File: config.mk
export PLATFORM = asap7
export DESIGN_NAME = si5340_reg_access_flat
export DESIGN_NICKNAME = d
export VERILOG_FILES = /design/src/rtl/si5340_reg_access_pkg.sv /design/src/rtl/si5340_reg_access_if.sv /design/src/rtl/si5340_reg_access.sv /design/src/flat_wrapper.sv
export SDC_FILE = /design/constraint.sdc
export NUM_CORES = 1
export LEC_CHECK = 0
export BUFFER_PORTS_ARGS = -buffer_cell BUFx2_ASAP7_75t_R
export CAP_MARGIN = 10
export CORE_MARGIN = 1
export CORE_UTILIZATION = 55
export CORNER = BC
export CTS_CLUSTER_DIAMETER = 50
export DETAILED_ROUTE_END_ITERATION = 10
export PLACE_DENSITY = 0.88
export SYNTH_ARGS = -nofsm -noshare
export SYNTH_HDL_FRONTEND = slang
export SYNTH_SLANG_ARGS = --single-unit
File: constraint.sdc
# times in ps, capacitances in fF
create_clock -name clk_i -period 210 [get_ports clk_i]
set_clock_uncertainty 5 [all_clocks]
set_input_delay 0 -clock clk_i [delete_from_list [all_inputs] [get_ports clk_i]]
set_output_delay 0 -clock clk_i [all_outputs]
set_load 1 [all_outputs]
File: src/rtl/si5340_reg_access_pkg.sv
// Shared types and constants for the Si5340 paged register access engine.
package si5340_reg_access_pkg;

  localparam logic [6:0] SLAVE_ADDR_DEF = 7'h74;
  localparam logic [7:0] PAGE_REG_ADDR  = 8'h01;

  typedef enum logic [3:0] {
    ST_IDLE,
    ST_PG_SA,
    ST_PG_REG,
    ST_PG_DAT,
    ST_RG_SA,
    ST_RG_REG,
    ST_WR_DAT,
    ST_RD_SA,
    ST_RD_DAT,
    ST_ERR_STOP,
    ST_RSP
  } state_e;

  typedef enum logic {
    RW_WRITE = 1'b0,
    RW_READ  = 1'b1
  } r_w_e;

endpackage

File: src/rtl/si5340_reg_access_if.sv
// Command/response bundle between the register access engine and an I2C byte controller.
interface si5340_reg_access_if;
  logic       start_o;
  logic       stop_o;
  logic       read_o;
  logic       write_o;
  logic       ack_in_o;
  logic [7:0] din_o;
  logic       cmd_ack_i;
  logic       ack_out_i;
  logic [7:0] dout_i;

  modport master (
    output start_o, stop_o, read_o, write_o, ack_in_o, din_o,
    input  cmd_ack_i, ack_out_i, dout_i
  );

  modport slave (
    input  start_o, stop_o, read_o, write_o, ack_in_o, din_o,
    output cmd_ack_i, ack_out_i, dout_i
  );
endinterface

File: src/rtl/si5340_reg_access.sv
// Paged register read/write engine for the Si5340: caches the current page and
// sequences byte-controller commands for page select, register write and register read.
module si5340_reg_access
  import si5340_reg_access_pkg::*;
#(
  parameter logic [6:0] SLAVE_ADDR = SLAVE_ADDR_DEF
) (
  input  logic        clk_i,
  input  logic        arstn_i,
  input  logic        req_valid_i,
  output logic        req_ready_o,
  input  logic        req_rd_i,
  input  logic [15:0] req_addr_i,
  input  logic [7:0]  req_data_i,
  output logic        rsp_valid_o,
  output logic [7:0]  rsp_data_o,
  output logic        rsp_err_o,
  si5340_reg_access_if.master bc
);

  state_e      state_q, state_d;
  logic [15:0] addr_q, addr_d;
  logic [7:0]  wdat_q, wdat_d;
  r_w_e        rw_q, rw_d;
  logic [7:0]  page_q, page_d;
  logic        page_vld_q, page_vld_d;
  logic        err_q, err_d;
  logic [7:0]  rdat_q, rdat_d;
  logic        rdy_q;
  logic        wr_byte;
  logic        accept;

  assign req_ready_o = rdy_q && (state_q == ST_IDLE);
  assign accept      = req_valid_i && req_ready_o;
  assign rsp_valid_o = (state_q == ST_RSP);
  assign rsp_err_o   = err_q && (state_q == ST_RSP);
  assign rsp_data_o  = rdat_q;

  always_ff @(posedge clk_i or negedge arstn_i) begin
    if (!arstn_i) begin
      state_q    <= ST_IDLE;
      addr_q     <= '0;
      wdat_q     <= '0;
      rw_q       <= RW_WRITE;
      page_q     <= '0;
      page_vld_q <= 1'b0;
      err_q      <= 1'b0;
      rdat_q     <= '0;
      rdy_q      <= 1'b0;
    end else begin
      state_q    <= state_d;
      addr_q     <= addr_d;
      wdat_q     <= wdat_d;
      rw_q       <= rw_d;
      page_q     <= page_d;
      page_vld_q <= page_vld_d;
      err_q      <= err_d;
      rdat_q     <= rdat_d;
      rdy_q      <= 1'b1;
    end
  end

  always_comb begin
    state_d     = state_q;
    addr_d      = addr_q;
    wdat_d      = wdat_q;
    rw_d        = rw_q;
    page_d      = page_q;
    page_vld_d  = page_vld_q;
    err_d       = err_q;
    rdat_d      = rdat_q;
    wr_byte     = 1'b0;
    bc.start_o  = 1'b0;
    bc.stop_o   = 1'b0;
    bc.read_o   = 1'b0;
    bc.write_o  = 1'b0;
    bc.ack_in_o = 1'b0;
    bc.din_o    = '0;

    case (state_q)
      ST_IDLE: begin
        if (accept) begin
          addr_d  = req_addr_i;
          wdat_d  = req_data_i;
          rw_d    = r_w_e'(req_rd_i);
          err_d   = 1'b0;
          state_d = (page_vld_q && (page_q == req_addr_i[15:8])) ? ST_RG_SA : ST_PG_SA;
        end
      end
      ST_PG_SA: begin
        wr_byte    = 1'b1;
        bc.start_o = 1'b1;
        bc.write_o = 1'b1;
        bc.din_o   = {SLAVE_ADDR, 1'b0};
        if (bc.cmd_ack_i) state_d = ST_PG_REG;
      end
      ST_PG_REG: begin
        wr_byte    = 1'b1;
        bc.write_o = 1'b1;
        bc.din_o   = PAGE_REG_ADDR;
        if (bc.cmd_ack_i) state_d = ST_PG_DAT;
      end
      ST_PG_DAT: begin
        wr_byte    = 1'b1;
        bc.write_o = 1'b1;
        bc.stop_o  = 1'b1;
        bc.din_o   = addr_q[15:8];
        if (bc.cmd_ack_i) begin
          page_d     = addr_q[15:8];
          page_vld_d = 1'b1;
          state_d    = ST_RG_SA;
        end
      end
      ST_RG_SA: begin
        wr_byte    = 1'b1;
        bc.start_o = 1'b1;
        bc.write_o = 1'b1;
        bc.din_o   = {SLAVE_ADDR, 1'b0};
        if (bc.cmd_ack_i) state_d = ST_RG_REG;
      end
      ST_RG_REG: begin
        wr_byte    = 1'b1;
        bc.write_o = 1'b1;
        bc.din_o   = addr_q[7:0];
        if (bc.cmd_ack_i) state_d = (rw_q == RW_READ) ? ST_RD_SA : ST_WR_DAT;
      end
      ST_WR_DAT: begin
        wr_byte    = 1'b1;
        bc.write_o = 1'b1;
        bc.stop_o  = 1'b1;
        bc.din_o   = wdat_q;
        if (bc.cmd_ack_i) state_d = ST_RSP;
      end
      ST_RD_SA: begin
        wr_byte    = 1'b1;
        bc.start_o = 1'b1;
        bc.write_o = 1'b1;
        bc.din_o   = {SLAVE_ADDR, 1'b1};
        if (bc.cmd_ack_i) state_d = ST_RD_DAT;
      end
      ST_RD_DAT: begin
        bc.read_o   = 1'b1;
        bc.stop_o   = 1'b1;
        bc.ack_in_o = 1'b1;
        if (bc.cmd_ack_i) begin
          rdat_d  = bc.dout_i;
          state_d = ST_RSP;
        end
      end
      ST_ERR_STOP: begin
        bc.stop_o = 1'b1;
        if (bc.cmd_ack_i) state_d = ST_RSP;
      end
      ST_RSP: begin
        state_d = ST_IDLE;
      end
      default: begin
        state_d = ST_IDLE;
      end
    endcase

    // A NACK on any written byte overrides the per-state transition, including the
    // page-cache update in PG_DAT, so the cache is never marked valid for an unacked page.
    if (wr_byte && bc.cmd_ack_i && bc.ack_out_i) begin
      state_d    = ST_ERR_STOP;
      page_vld_d = 1'b0;
      err_d      = 1'b1;
    end
  end

endmodule

File: src/flat_wrapper.sv
// flat-port wrapper written by rule: the top's interface ports become plain ports
module si5340_reg_access_flat import si5340_reg_access_pkg::*;
#(
  parameter logic [6:0] SLAVE_ADDR = SLAVE_ADDR_DEF
)
  (clk_i, arstn_i, req_valid_i, req_ready_o, req_rd_i, req_addr_i, req_data_i, rsp_valid_o, rsp_data_o, rsp_err_o, bc_start_o, bc_stop_o, bc_read_o, bc_write_o, bc_ack_in_o, bc_din_o, bc_cmd_ack_i, bc_ack_out_i, bc_dout_i);
  si5340_reg_access_if bc_i ();
  input  logic clk_i;
  input  logic arstn_i;
  input  logic req_valid_i;
  output logic req_ready_o;
  input  logic req_rd_i;
  input  logic [15:0] req_addr_i;
  input  logic [7:0] req_data_i;
  output logic rsp_valid_o;
  output logic [7:0] rsp_data_o;
  output logic rsp_err_o;
  output wire logic [$bits(bc_i.start_o)-1:0] bc_start_o;
  output wire logic [$bits(bc_i.stop_o)-1:0] bc_stop_o;
  output wire logic [$bits(bc_i.read_o)-1:0] bc_read_o;
  output wire logic [$bits(bc_i.write_o)-1:0] bc_write_o;
  output wire logic [$bits(bc_i.ack_in_o)-1:0] bc_ack_in_o;
  output wire logic [$bits(bc_i.din_o)-1:0] bc_din_o;
  input wire logic [$bits(bc_i.cmd_ack_i)-1:0] bc_cmd_ack_i;
  input wire logic [$bits(bc_i.ack_out_i)-1:0] bc_ack_out_i;
  input wire logic [$bits(bc_i.dout_i)-1:0] bc_dout_i;
  assign bc_start_o = bc_i.start_o;
  assign bc_stop_o = bc_i.stop_o;
  assign bc_read_o = bc_i.read_o;
  assign bc_write_o = bc_i.write_o;
  assign bc_ack_in_o = bc_i.ack_in_o;
  assign bc_din_o = bc_i.din_o;
  assign bc_i.cmd_ack_i = bc_cmd_ack_i;
  assign bc_i.ack_out_i = bc_ack_out_i;
  assign bc_i.dout_i = bc_dout_i;
  si5340_reg_access #(.SLAVE_ADDR(SLAVE_ADDR)) u_core (.clk_i(clk_i), .arstn_i(arstn_i), .req_valid_i(req_valid_i), .req_ready_o(req_ready_o), .req_rd_i(req_rd_i), .req_addr_i(req_addr_i), .req_data_i(req_data_i), .rsp_valid_o(rsp_valid_o), .rsp_data_o(rsp_data_o), .rsp_err_o(rsp_err_o), .bc(bc_i));
endmodule
File: asap7_excerpts/config.mk
# Some lines of asap7/config.mk
# The design's config.mk overrides what is set with ?=.
export DONT_USE_CELLS          = *x1p*_ASAP7* *xp*_ASAP7*
export DONT_USE_CELLS          += SDF* ICG*
export PLACE_DENSITY ?= 0.60
export MIN_ROUTING_LAYER       ?= M2
export MIN_CLK_ROUTING_LAYER   ?= M4
export MAX_ROUTING_LAYER       ?= M7
File: asap7_excerpts/tech.lef
# Some lines of asap7/lef/asap7_tech_1x_201209.lef
LAYER M1
  TYPE ROUTING ;
  DIRECTION VERTICAL ;
  PITCH 0.036 ;
  WIDTH 0.018 ;
END M1
LAYER M2
  TYPE ROUTING ;
  DIRECTION HORIZONTAL ;
  WIDTH 0.018 ;
  PITCH 0.045 0.036 ;
END M2
LAYER M3
  TYPE ROUTING ;
  DIRECTION VERTICAL ;
  PITCH 0.036 ;
  WIDTH 0.018 ;
END M3
LAYER M4
  TYPE ROUTING ;
  DIRECTION HORIZONTAL ;
  PITCH 0.048 ;
  WIDTH 0.024 ;
END M4
LAYER M5
  TYPE ROUTING ;
  DIRECTION VERTICAL ;
  PITCH 0.048 ;
  WIDTH 0.024 ;
END M5
LAYER M6
  TYPE ROUTING ;
  DIRECTION HORIZONTAL ;
  PITCH 0.064 ;
  WIDTH 0.032 ;
END M6
LAYER M7
  TYPE ROUTING ;
  DIRECTION VERTICAL ;
  PITCH 0.064 ;
  WIDTH 0.032 ;
  TYPE ROUTING ;
  DIRECTION VERTICAL ;
END M7
# Some lines of asap7/lef/asap7sc7p5t_28_R_1x_220121a.lef
SITE asap7sc7p5t
  CLASS CORE ;
  SIZE 0.054 BY 0.270 ;
END asap7sc7p5t
File: asap7_excerpts/setRC.tcl
# Some lines of asap7/setRC.tcl
# kohm/um and fF/um, for estimates until the routed wires are extracted.
set_layer_rc -layer M2 -resistance 4.62311E-02 -capacitance 1.84542E-01
set_layer_rc -layer M3 -resistance 3.63251E-02 -capacitance 1.53955E-01
set_layer_rc -layer M4 -resistance 2.03083E-02 -capacitance 1.89434E-01
set_layer_rc -layer M5 -resistance 1.93005E-02 -capacitance 1.71593E-01
set_layer_rc -layer M6 -resistance 1.18619E-02 -capacitance 1.76146E-01
set_layer_rc -layer M7 -resistance 1.25311E-02 -capacitance 1.47030E-01
set_wire_rc -signal -resistance 3.23151E-02 -capacitance 1.73323E-01
set_wire_rc -clock -resistance 5.13971E-02 -capacitance 1.44549E-01
File: asap7_excerpts/cells.lib
/* Parts of the Liberty data used for synthesis and timing (excerpt, values as in the source).
   Cells: for some kinds of gate, the type with the most instances after synthesis (run 1). Some
   cells of the worst setup path after layout (run 1) are included. Some of that path's arcs have
   their delay table, with only the index points near the path's slews and loads. Of an arc's
   conditions, only those that set its delay on the path are kept. Units and nominal conditions, the
   same in each file, are given once. Everything else is left out. */
/* asap7/lib/NLDM/asap7sc7p5t_AO_RVT_FF_nldm_211120.lib.gz */
library (asap7sc7p5t_AO_RVT_FF_nldm_211120) {
  delay_model : table_lookup;
  capacitive_load_unit (1,ff);
  leakage_power_unit : "1pW";
  time_unit : "1ps";
  voltage_unit : "1V";
  nom_temperature : 0;
  nom_voltage : 0.77;
  operating_conditions (PVT_0P77V_0C) {
    process : 1;
    temperature : 0;
    voltage : 0.77;
  }
  lu_table_template (delay_template_7x7_x1) {
    variable_1 : input_net_transition;
    variable_2 : total_output_net_capacitance;
  }
  cell (AO21x1_ASAP7_75t_R) {
    area : 0.08748;
    leakage_power () {
      value : 82.0151;
    }
    pin (Y) {
      direction : output;
      function : "(A1 * A2) + (B)";
      max_capacitance : 46.08;
      timing () {
        related_pin : "B";
        timing_sense : positive_unate;
        timing_type : combinational;
        when : "(!A1 * A2)";
        cell_fall (delay_template_7x7_x1) {
          index_1 ("5, 10, 20, 40");
          index_2 ("0.72, 1.44");
          values ( \
            "14.9859, 17.1689", \
            "16.1007, 18.2854", \
            "18.1893, 20.3957", \
            "21.4145, 23.7052" \
          );
        }
      }
    }
    pin (A1) {
      direction : input;
      capacitance : 0.620008;
    }
    pin (A2) {
      direction : input;
      capacitance : 0.634173;
    }
    pin (B) {
      direction : input;
      capacitance : 0.634463;
    }
  }
}
/* asap7/lib/NLDM/asap7sc7p5t_INVBUF_RVT_FF_nldm_220122.lib.gz */
library (asap7sc7p5t_INVBUF_RVT_FF_nldm_211120) {
  lu_table_template (delay_template_7x7_x1) {
    variable_1 : input_net_transition;
    variable_2 : total_output_net_capacitance;
  }
  cell (BUFx3_ASAP7_75t_R) {
    area : 0.08748;
    pin (Y) {
      direction : output;
      function : "A";
      max_capacitance : 92.16;
      timing () {
        related_pin : "A";
        timing_sense : positive_unate;
        timing_type : combinational;
        cell_fall (delay_template_7x7_x1) {
          index_1 ("5, 10, 20, 40");
          index_2 ("1.44, 2.88");
          values ( \
            "12.1753, 13.7857", \
            "13.7892, 15.4008", \
            "16.8735, 18.4813", \
            "21.4569, 23.1935" \
          );
        }
      }
    }
    pin (A) {
      direction : input;
      capacitance : 0.693513;
    }
  }
  cell (INVx1_ASAP7_75t_R) {
    area : 0.04374;
    leakage_power () {
      value : 32.6162;
    }
    pin (Y) {
      direction : output;
      function : "!A";
      max_capacitance : 46.08;
    }
    pin (A) {
      direction : input;
      capacitance : 0.683716;
    }
  }
}
/* asap7/lib/NLDM/asap7sc7p5t_SIMPLE_RVT_FF_nldm_211120.lib.gz */
library (asap7sc7p5t_SIMPLE_RVT_FF_nldm_250407) {
  lu_table_template (delay_template_7x7) {
    variable_1 : input_net_transition;
    variable_2 : total_output_net_capacitance;
  }
  cell (AND2x4_ASAP7_75t_R) {
    area : 0.1458;
    pin (Y) {
      direction : output;
      function : "(A * B)";
      max_capacitance : 184.32;
      timing () {
        related_pin : "B";
        timing_sense : positive_unate;
        timing_type : combinational;
        cell_fall (delay_template_7x7) {
          index_1 ("5, 10");
          index_2 ("2.88, 5.76");
          values ( \
            "13.4097, 15.6306", \
            "15.0591, 17.2763" \
          );
        }
      }
    }
    pin (A) {
      direction : input;
      capacitance : 1.12829;
    }
    pin (B) {
      direction : input;
      capacitance : 1.0873;
    }
  }
  cell (NOR2x1_ASAP7_75t_R) {
    area : 0.08748;
    cell_leakage_power : 45.8729;
    leakage_power () {
      value : 45.8729;
    }
    pin (Y) {
      direction : output;
      function : "(!A * !B)";
      max_capacitance : 46.08;
      timing () {
        related_pin : "B";
        timing_sense : negative_unate;
        timing_type : combinational;
        cell_fall (delay_template_7x7) {
          index_1 ("10, 20");
          index_2 ("0.72, 1.44");
          values ( \
            "7.09374, 9.07232", \
            "8.81029, 11.4265" \
          );
        }
      }
    }
    pin (A) {
      direction : input;
      capacitance : 1.08944;
    }
    pin (B) {
      direction : input;
      capacitance : 1.10419;
    }
  }
  cell (XOR2x2_ASAP7_75t_R) {
    area : 0.16038;
    pin (Y) {
      direction : output;
      function : "(A * !B) + (!A * B)";
      max_capacitance : 92.16;
      timing () {
        related_pin : "A";
        timing_sense : non_unate;
        timing_type : combinational;
        cell_rise (delay_template_7x7) {
          index_1 ("5, 10");
          index_2 ("1.44, 2.88, 5.76");
          values ( \
            "23.4709, 26.0977, 30.5693", \
            "24.9618, 27.5928, 32.0635" \
          );
        }
      }
    }
    pin (A) {
      direction : input;
      capacitance : 0.995826;
    }
    pin (B) {
      direction : input;
      capacitance : 1.08174;
    }
  }
}
/* asap7/lib/NLDM/asap7sc7p5t_SEQ_RVT_FF_nldm_220123.lib */
library (asap7sc7p5t_SEQ_RVT_FF_nldm_220123) {
  lu_table_template (delay_template_7x7) {
    variable_1 : input_net_transition;
    variable_2 : total_output_net_capacitance;
  }
  cell (DFFASRHQNx1_ASAP7_75t_R) {
    area : 0.37908;
    leakage_power () {
      value : 190.671;
    }
    pin (QN) {
      direction : output;
      function : "IQN";
      max_capacitance : 46.08;
      timing () {
        related_pin : "CLK";
        timing_sense : non_unate;
        timing_type : rising_edge;
        cell_fall (delay_template_7x7) {
          index_1 ("20, 40");
          index_2 ("1.44, 2.88");
          values ( \
            "44.7739, 51.0991", \
            "48.9207, 55.2367" \
          );
        }
      }
    }
    pin (CLK) {
      direction : input;
      capacitance : 0.503152;
    }
    pin (D) {
      direction : input;
      capacitance : 0.623429;
    }
    pin (RESETN) {
      direction : input;
      capacitance : 0.802909;
    }
    pin (SETN) {
      direction : input;
      capacitance : 1.16446;
    }
    ff (IQN,IQNN) {
      clear : "!SETN";
      clocked_on : "CLK";
      next_state : "!D";
      preset : "!RESETN";
    }
  }
}
Yosys cells after proc, flatten, opt, wreduce, memory -nomap -nowiden --
Cells that the tools add are included. W data, S select, Z words.
Operators by class: reductions and logical operators 22, multiplexer cells 23, equality and inequality tests 19
Operators by type and width (number):
- $pmux W8 S6 | 1
- $mux W4 | 9
- $pmux W4 S8 | 1
- $ne A3 B2 Y1 const B | 7
- $eq A4 B3 Y1 const B | 4
- $eq A4 B4 Y1 const B | 3
- $mux W1 | 11
- $reduce_and A2 Y1 | 5
- $eq A4 B2 Y1 const B | 2
- $eq A8 B8 Y1 | 1
- $reduce_and A8 Y1 | 1
- $reduce_bool A2 Y1 | 4
- $reduce_or A7 Y1 | 1
- $logic_and A1 B1 Y1 | 6
- $reduce_or A3 Y1 | 2
- $eq A4 B1 Y1 const B | 1
- $logic_not A4 Y1 | 1
- $reduce_or A4 Y1 | 1
- $mux W3 | 1
- $ne A3 B1 Y1 const B | 1
- $reduce_or A2 Y1 | 1
Word-level totals: bits of input ports 38, logic and storage cells 73, output and inout port bits 24, register bits after elaboration 48

Longest topological paths before layout --
Gate-level depths: netlist (run 1).
depth after elaboration 7, depth in mapped cells 7, mapped depth without buffers 5

Worst setup path after synthesis (run 1) --
Ideal clock, no wire load.
kind reg-to-reg, start register u_core.state_q[1], end register u_core.state_q[1], data required time 190.4 ps, path buffers 2, library setup time 14.6 ps, clock period less this slack 196.6 ps, arrival 177.0 ps, slack 13.4 ps, stages on the path, launching flop included 8, path through DFFASRHQNx1 > BUFx6f > AND4x1 > AND3x1 > BUFx6f > OA21x2 > AO32x1 > AO21x2
On the way: cells in the longest elaborated chain, start to end 7
Ends and longest elaborated chain:
- start: declaration | RTL line si5340_reg_access.sv:21 | state_e state_q, state_d;
- start signal: assignment | RTL line si5340_reg_access.sv:51 | state_q <= state_d;
- $eq A4 B1 Y1, or another cell as far along | RTL line si5340_reg_access.sv:80 | case (state_q)
- $reduce_or A7 Y1 (no source line)
- $mux W1 | RTL line si5340_reg_access.sv:80
- $logic_and A1 B1 Y1 (2 in a row) | RTL line si5340_reg_access.sv:164 | if (wr_byte && bc.cmd_ack_i && bc.ack_out_i) begin
- $ne A3 B2 Y1 (no source line) / $ne A3 B1 Y1 (equally long branches)
- $reduce_and A8 Y1 (no source line)
Parallel ways exist; a longest one is shown, timed or not. A chain may end at the register's enable or synchronous reset.

Worst setup path in the final report (run 1) --
start register u_core.state_q[1], end output port bc_din_o[3]
On the way: cells in the longest elaborated chain, start to end 3
Ends and longest elaborated chain:
- $eq A4 B1 Y1 / $eq A4 B3 Y1 (equally long branches) | RTL line si5340_reg_access.sv:80
- $reduce_or A2 Y1 (no source line)
- $pmux W8 S6 (*) | RTL line si5340_reg_access.sv:80
- end: declaration | RTL line flat_wrapper.sv:23 | output wire logic [$bits(bc_i.din_o)-1:0] bc_din_o;
Mark *: on every way between the ends. The rest lies on a longest branch, timed or not.

The excerpt's cells in the synthesized netlist (run 1) --
Cells by type:
- DFFASRHQNx1 | number 48, total area 18.196 um^2
- AO21x1 | number 39, total area 3.412 um^2
- NOR2x1 | number 32, total area 2.799 um^2
- INVx1 | number 22, total area 0.962 um^2
- XOR2x2 | number 10, total area 1.604 um^2
- BUFx3 | number 2, total area 0.175 um^2
- types not in the excerpt (19) | number 97, total area 9.681 um^2
- total | number 250, total area 36.829 um^2

Slew, load and delay along the final worst setup path (run 1) --
With extracted wires. A load is pins plus wire; the timer also models wire resistance, so a delay can differ from the table's value at that load.
Launch: kind reg-to-output, launch clock arrival 43.1 ps
Arcs:
- DFFASRHQNx1 | arc CLK to QN, edge in and out rise to fall, wire delay to the input 0.0 ps, input transition 34.5 ps, load capacitance 2.77 fF, arc delay 53.5 ps
- BUFx3 | arc A to Y, edge in and out fall to fall, wire delay to the input 0.2 ps, input transition 26.6 ps, load capacitance 2.19 fF, arc delay 19.2 ps
- XOR2x2 | arc A to Y, edge in and out fall to rise, wire delay to the input 0.2 ps, input transition 7.8 ps, load capacitance 1.86 fF, arc delay 25.0 ps
- NOR2x1 | arc B to Y, edge in and out rise to fall, wire delay to the input 0.2 ps, input transition 10.3 ps, load capacitance 0.78 fF, arc delay 7.3 ps
- AO21x1 | arc B to Y, edge in and out fall to fall, wire delay to the input 0.1 ps, input transition 10.5 ps, load capacitance 1.27 fF, arc delay 17.8 ps
- AND2x4 | arc B to Y, edge in and out fall to fall, wire delay to the input 0.1 ps, input transition 10.0 ps, load capacitance 4.51 fF, arc delay 15.8 ps
- OR3x1 | arc A to Y, edge in and out fall to fall, wire delay to the input 0.8 ps, input transition 10.4 ps, load capacitance 1.11 fF, arc delay 20.7 ps
- BUFx3 | arc A to Y, edge in and out fall to fall, wire delay to the input 0.2 ps, input transition 10.6 ps, load capacitance 1.25 fF, arc delay 13.7 ps
At the end point: arrival 217.8 ps, data required time 205.0 ps, slack -12.8 ps

==> run metrics, run 1 <==
worst vdd ir=0.00899 V; gpl congestion=0.553; clock sinks=48; crit path launch=u_core.state_q[1]; worst endpoint required time=205 ps; Synth cell types=25; share of layout cells above drive strength 1=52.9%; WP buf/inv=2; I/O Pins=62; H-tree Lvls=2; worst reg2reg startpoint=u_core.state_q[1]; Final WS setup=-12.8 ps; arrival time at the worst endpoint=218 ps; post-synth top area cell=DFFASRHQNx1; Ys Warns=1; non-filler cells, final=567; largest net degree at the start of global routing=53; Top cell by count, worst path=BUFx3; vias=3592; Diodes inserted=0; Async S/R FF share, synth=100%; Synth Area per Inst=0.147 um^2; Antenna Nets Post-Route=0; failing checks=negative setup slack; final hold violations=0; critical-path maximum fanout=5; CP startpoint kind=flop; final setup violating endpoints=17; Die Wd=10.2 um; status=complete, but fails checks; Nets=544; Pre-antenna DRT Iters=4; core area=66.0 um^2; CP delay by family, top=flip-flops; minimum clock period after layout=223 ps; Cell Area, Placed=44.6 um^2; top cells by count, synth=48 x DFFASRHQNx1, 39 x AO21x1, 32 x NOR2x1; worst hold start=bc_ack_out_i; total power=2.09 mW; Iteration-0 DRC Markers=100; Skew-Pair Late Insertion Delay=45 ps; TritonCTS clock tree=done; ys flop type=DFFASRHQNx1; Mapped Cells=250; f_max=4490 MHz; die area=104 um^2; Cell Pwr Density=36800 mW/mm^2; Tcrit/Tclk final=106%; Clock transition at path regs=34 ps; first-pass GRT wire length=1500 um; Finished Cell Area=56.9 um^2; Rows=30; CP max stage delay=54 ps; Die Span Y=10.2 um; Max-slew headroom=49.0%; largest cells by area after synthesis=DFFASRHQNx1 49%, AO21x1 9.3%, NOR2x1 7.6%; crit-path cells=BUFx3 -> XOR2x2 -> NOR2x1 -> AO21x1 -> AND2x4 -> OR3x1 -> BUFx3; # fillers=201; Area growth syn-to-layout=54.6%; Max Cap Violations=0; CTS Root Cell=BUFx2; sequential-to-total area share from yosys stat=49.4%; drt via density=6.34; Overall Global Routing Usage=11.7%; RSZ-0062 raised after global routing=yes; Crit Path Category=reg -> out; Syn Std Cell Area=36.8 um^2; leak pwr=29.4 nW; Least-Margin Pin Slew=163 ps; crit end category=primary output; detailed-placement wirelength estimate=544 um; number of global-route vias before repair=3171; average wire per standard cell=1.96 um; Initial Util=55.8%; Hold/Removal Path Class=in -> reg; #FFs+latches synth=48; global route overflow=0; pre-CTS WS=8.15 ps; DP Cell Count=411; max-slew violation count=0; clk buf depth=2; CTS Buf Count=5; Crit-path slowest cell=DFFASRHQNx1; IO buf count=61; most common cell in the synthesized netlist=DFFASRHQNx1; final WL=1110 um; DR DRC count=0; post-synth top area share=49.4%
registers in the layout (all words and copies together), names as in the netlist:
register / cells
u_core.state_q: 4
u_core.rsp_data_o: 8
u_core.rw_q: 1
u_core.page_q: 8
u_core.err_q: 1
u_core.rdy_q: 1
u_core.wdat_q: 8
u_core.page_vld_q: 1
u_core.addr_q: 16
worst register-to-register path: stages, from the launching register on:
cell and delay [ps]:
DFFASRHQNx1 53, BUFx3 18, BUFx6f 12, AND4x2 31
AND3x4 27, OA21x2 27, AO32x1 22, AO21x2 17
per-layer routing:
layer  vias up  track usage (%)  wire length [um]
M1        1299                -                 -
M6           0                0                 0
M5           0             3.40                62
M2        1857             22.9               298
M4          65             2.66               140
M7           -                0                 0
M3         371             27.3               612
through the flow:
| stage | hold slack [ps] | util (%) | setup TNS (ps) |
|---|---|---|---|
| finish | 0.987 | 86.2 | -111 |
| CTS | -12.6 | 80.9 | -52.1 |
| floorplan | -21.9 | - | 0 |
| detailed placement | 10.1 | 67.5 | 0 |
| global route | 0.962 | 86.2 | -162 |
| global placement | 9.80 | 67.5 | 0 |
where the power goes:
group	total, mW	leakage [nW]	switching (mW)	internal, mW
combinational	1.16	23.3	0.491	0.670
clock	0.188	0.533	0.124	0.0632
sequential	0.745	5.65	0.156	0.589
total	2.09	29.4	0.771	1.32
placed cells by master (no fill, tap or decap), drive strengths merged, types with 2 or more instances in the layout:
master       n
AND2        10
AND3        17
AND4         3
AO21        40
AO221        2
AOI21       10
BUF        225
DFFASRHQN   48
INV         24
NAND2        6
NOR2        32
OA21        10
OA222        3
OAI21        2
OAI22        4
OR3          8
OR4          2
TIEHI       49
XOR2        10
what timing repair did:
action,in CTS,in global routing
setup endpoints to repair,9,25
hold buffers,102,35
endpoints found under the hold margin,92,28
gates resized for setup,10,12
setup buffers,5,4
cloned,0,2
pin swaps,0,1
layout make-up:
class	count	area, um^2	share of cell area (%)
inverter	22	0.962	1.69
tap	60	1.75	3.07
tie	49	2.14	3.76
timing repair buffer	219	16.8	29.4
sequential	48	18.2	32.0
clock inverter	2	0.204	0.358
multi-input combinational	161	16.4	28.8
clock buffer	6	0.539	0.947
final timing paths:
kind | end | slack (ps) | cells after the start
max | bc_din_o[3] | -13 | 7
min | u_core.err_q | 1 | 6
max reg2reg | u_core.state_q[1] | -11 | 7
min reg2reg | u_core.err_q | 34 | 1
max in group asynchronous | u_core.wdat_q[6] | 153 | 4
min in group asynchronous | u_core.rsp_data_o[3] | 9 | 4
kinds of logic (layout without fill, tap and decap cells):
group	after synthesis	in the layout	synth area share, %
compound gates	73	73	20.6
xor+xnor	10	10	4.35
buf+inv	40	249	6.65
flops	48	48	49.4
other cells	1	49	0.119
simple gates	78	78	18.9
Note: power is estimated with default switching activity, not from simulation.
==> run 2, diff against run 1 <==
--- a/config.mk
+++ b/config.mk
@@ -8,5 +8,4 @@
 export BUFFER_PORTS_ARGS = -buffer_cell BUFx2_ASAP7_75t_R
 export CAP_MARGIN = 10
-export CORE_MARGIN = 1
 export CORE_UTILIZATION = 55
 export CORNER = BC
==> constraint.sdc (replaced) <==
# times in ps, capacitances in fF
create_clock -name clk_i -period 210 [get_ports clk_i]
set_clock_uncertainty 5 [all_clocks]
set_input_delay 42 -clock clk_i [delete_from_list [all_inputs] [get_ports clk_i]]
set_output_delay 42 -clock clk_i [all_outputs]
set_load 1 [all_outputs]
==> run metrics, run 2 (synthesized netlist as in run 1, its figures left out) <==
global route overflow=0 (unchanged); WL M2=255 um (-14%); Initial Util=55.8% (unchanged); Rows=30 (unchanged); crit end category=primary output; most common cell after layout, fill and taps aside=BUFx2; Area growth syn-to-layout=31.5%; M3 wire length=393 um (-36%); DR top layer=M5; number of global-route vias before repair=2651 (-16%); Max Cap Violations=0 (unchanged); reg2reg setup slack=-6 ps (+5 ps); Crit Path Category=reg -> out; non-filler cells, final=440 (-22%); H-tree Lvls=2 (unchanged); M4 wire length=66 um (-53%); critical-path maximum fanout=8 (+3); clk buf depth=2 (unchanged); Diodes inserted=0 (unchanged); status=complete, but fails checks; Max-slew headroom=74.1% (+25 points); largest net degree at the start of global routing=27 (-49%); I/O Pins=62 (unchanged); worst endpoint required time=163 ps (-42 ps); clock sinks=48 (unchanged); Hold/Removal Path Class=in -> async; average wire per standard cell=1.71 um (-13%); Cell Pwr Density=40100 mW/mm^2 (+8.9%); Reg with most FFs=u_core.addr_q; worst vdd ir=0.00792 V (-12%); CTS Root Cell=BUFx2; first-pass GRT wire length=1200 um (-20%); final WL=753 um (-32%); DR DRC count=0 (unchanged); Final WS setup=-41.7 ps (-28.8 ps); Skew-Pair Late Insertion Delay=40 ps (-5 ps); leak pwr=25.3 nW (-14%); core area=66.0 um^2 (unchanged); Die Span Y=10.2 um (unchanged); Antenna Nets Post-Route=0 (unchanged); Die Wd=10.2 um (unchanged); f_max=3970 MHz (-11%); final core occ=73.3% (-13 points); TritonCTS clock tree=done; max-slew violation count=0 (unchanged); max reg flops=16 (unchanged); detailed-placement wirelength estimate=552 um (+1.5%); Least-Margin Pin Slew=82.8 ps (-80.5 ps); die area=104 um^2 (unchanged); Nets=419 (-23%); Overall Global Routing Usage=9.25% (-2.4 points); drt via density=6.39 (+0.92%); Iteration-0 DRC Markers=68 (-32%); gpl congestion=0.578 (+4.5%); final setup violating endpoints=19 (+2); arrival time at the worst endpoint=205 ps (-13 ps); Pre-antenna DRT Iters=4 (unchanged); final hold violations=0 (unchanged); final hold slack=4.37 ps (+3.38 ps); IO buf count=61 (unchanged); CTS Buf Count=5 (unchanged); failing checks=negative setup slack; share of layout cells above drive strength 1=38.7% (-14 points); Tcrit/Tclk final=120% (+14 points); setup TNS=-501 ps (-390 ps); CP startpoint kind=flop; # fillers=348 (+73%); RSZ-0062 raised after global routing=yes; commonest non-fill, non-tap cells in the layout=51 x BUFx2, 49 x TIEHIx1, 48 x DFFASRHQNx1; minimum clock period after layout=252 ps (+28.8 ps); pre-CTS WS=-11.5 ps (-19.7 ps); DP Cell Count=416 (+1.2%); Clock transition at path regs=29 ps (-5 ps); vias=2813 (-22%)
==> run 2: path summary, 6_finish.rpt <==
path | from | to | cells past startpoint
min in group clk_i | req_addr_i[3] | u_core.addr_q[3] | 2
max in group asynchronous | arstn_i | u_core.rsp_data_o[5] | 2
hold / removal | arstn_i | u_core.addr_q[0] | 1
setup / recovery | u_core.state_q[2] | bc_din_o[2] | 5
hold reg to reg | u_core.err_q | u_core.err_q | 1
setup reg to reg | u_core.state_q[2] | u_core.state_q[1] | 6
==> run 2: critical path, stage by stage (launching register included) <==
cell,delay (ps)
DFFASRHQNx1,53
BUFx3,20
OR4x2,43
OA222x2,30
INVx2,5
BUFx3,11
==> run 2: final cells by class <==
cell class / instances / area (um^2) / area share [%]
clock buffers: 5 / 0.365 / 0.753
multi-input cells: 161 / 16.7 / 34.5
clock inverters: 1 / 0.0729 / 0.151
well taps: 60 / 1.75 / 3.61
inverters: 22 / 1.04 / 2.14
tie cells: 49 / 2.14 / 4.43
repair buffers: 94 / 8.14 / 16.8
flip-flops and latches: 48 / 18.2 / 37.6
==> run 2: layer usage <==
layer / up-vias / track usage (%)
M7: - / 0
M6: 0 / 0
M5: 0 / 3.32
M4: 40 / 2.34
M3: 201 / 19.8
M2: 1525 / 19.7
M1: 1047 / -
==> run 2: per-stage QoR <==
step | total power [mW] | cell area [um^2]
2_1_floorplan | 1.43 | 38.9
3_3_place_gp | 1.63 | 45.1
3_5_place_dp | 1.65 | 45.1
4_1_cts | 1.91 | 47.9
5_1_grt | 2.00 | 48.4
6_report | 1.94 | 48.4
==> run 2: timing repair <==
item | CTS | global route
endpoints found under the hold margin | 0 | 0
hold buffers | 0 | 0
gates resized for setup | 39 | 10
setup buffers | 14 | 3
setup endpoints to repair | 44 | 36
pin swaps | 12 | 3
gates cloned | 1 | 0
==> run 2: where the power goes <==
part | total (mW) | switching [mW] | internal, mW
combinational | 1.07 | 0.443 | 0.628
sequential | 0.728 | 0.140 | 0.588
clock | 0.139 | 0.104 | 0.0354
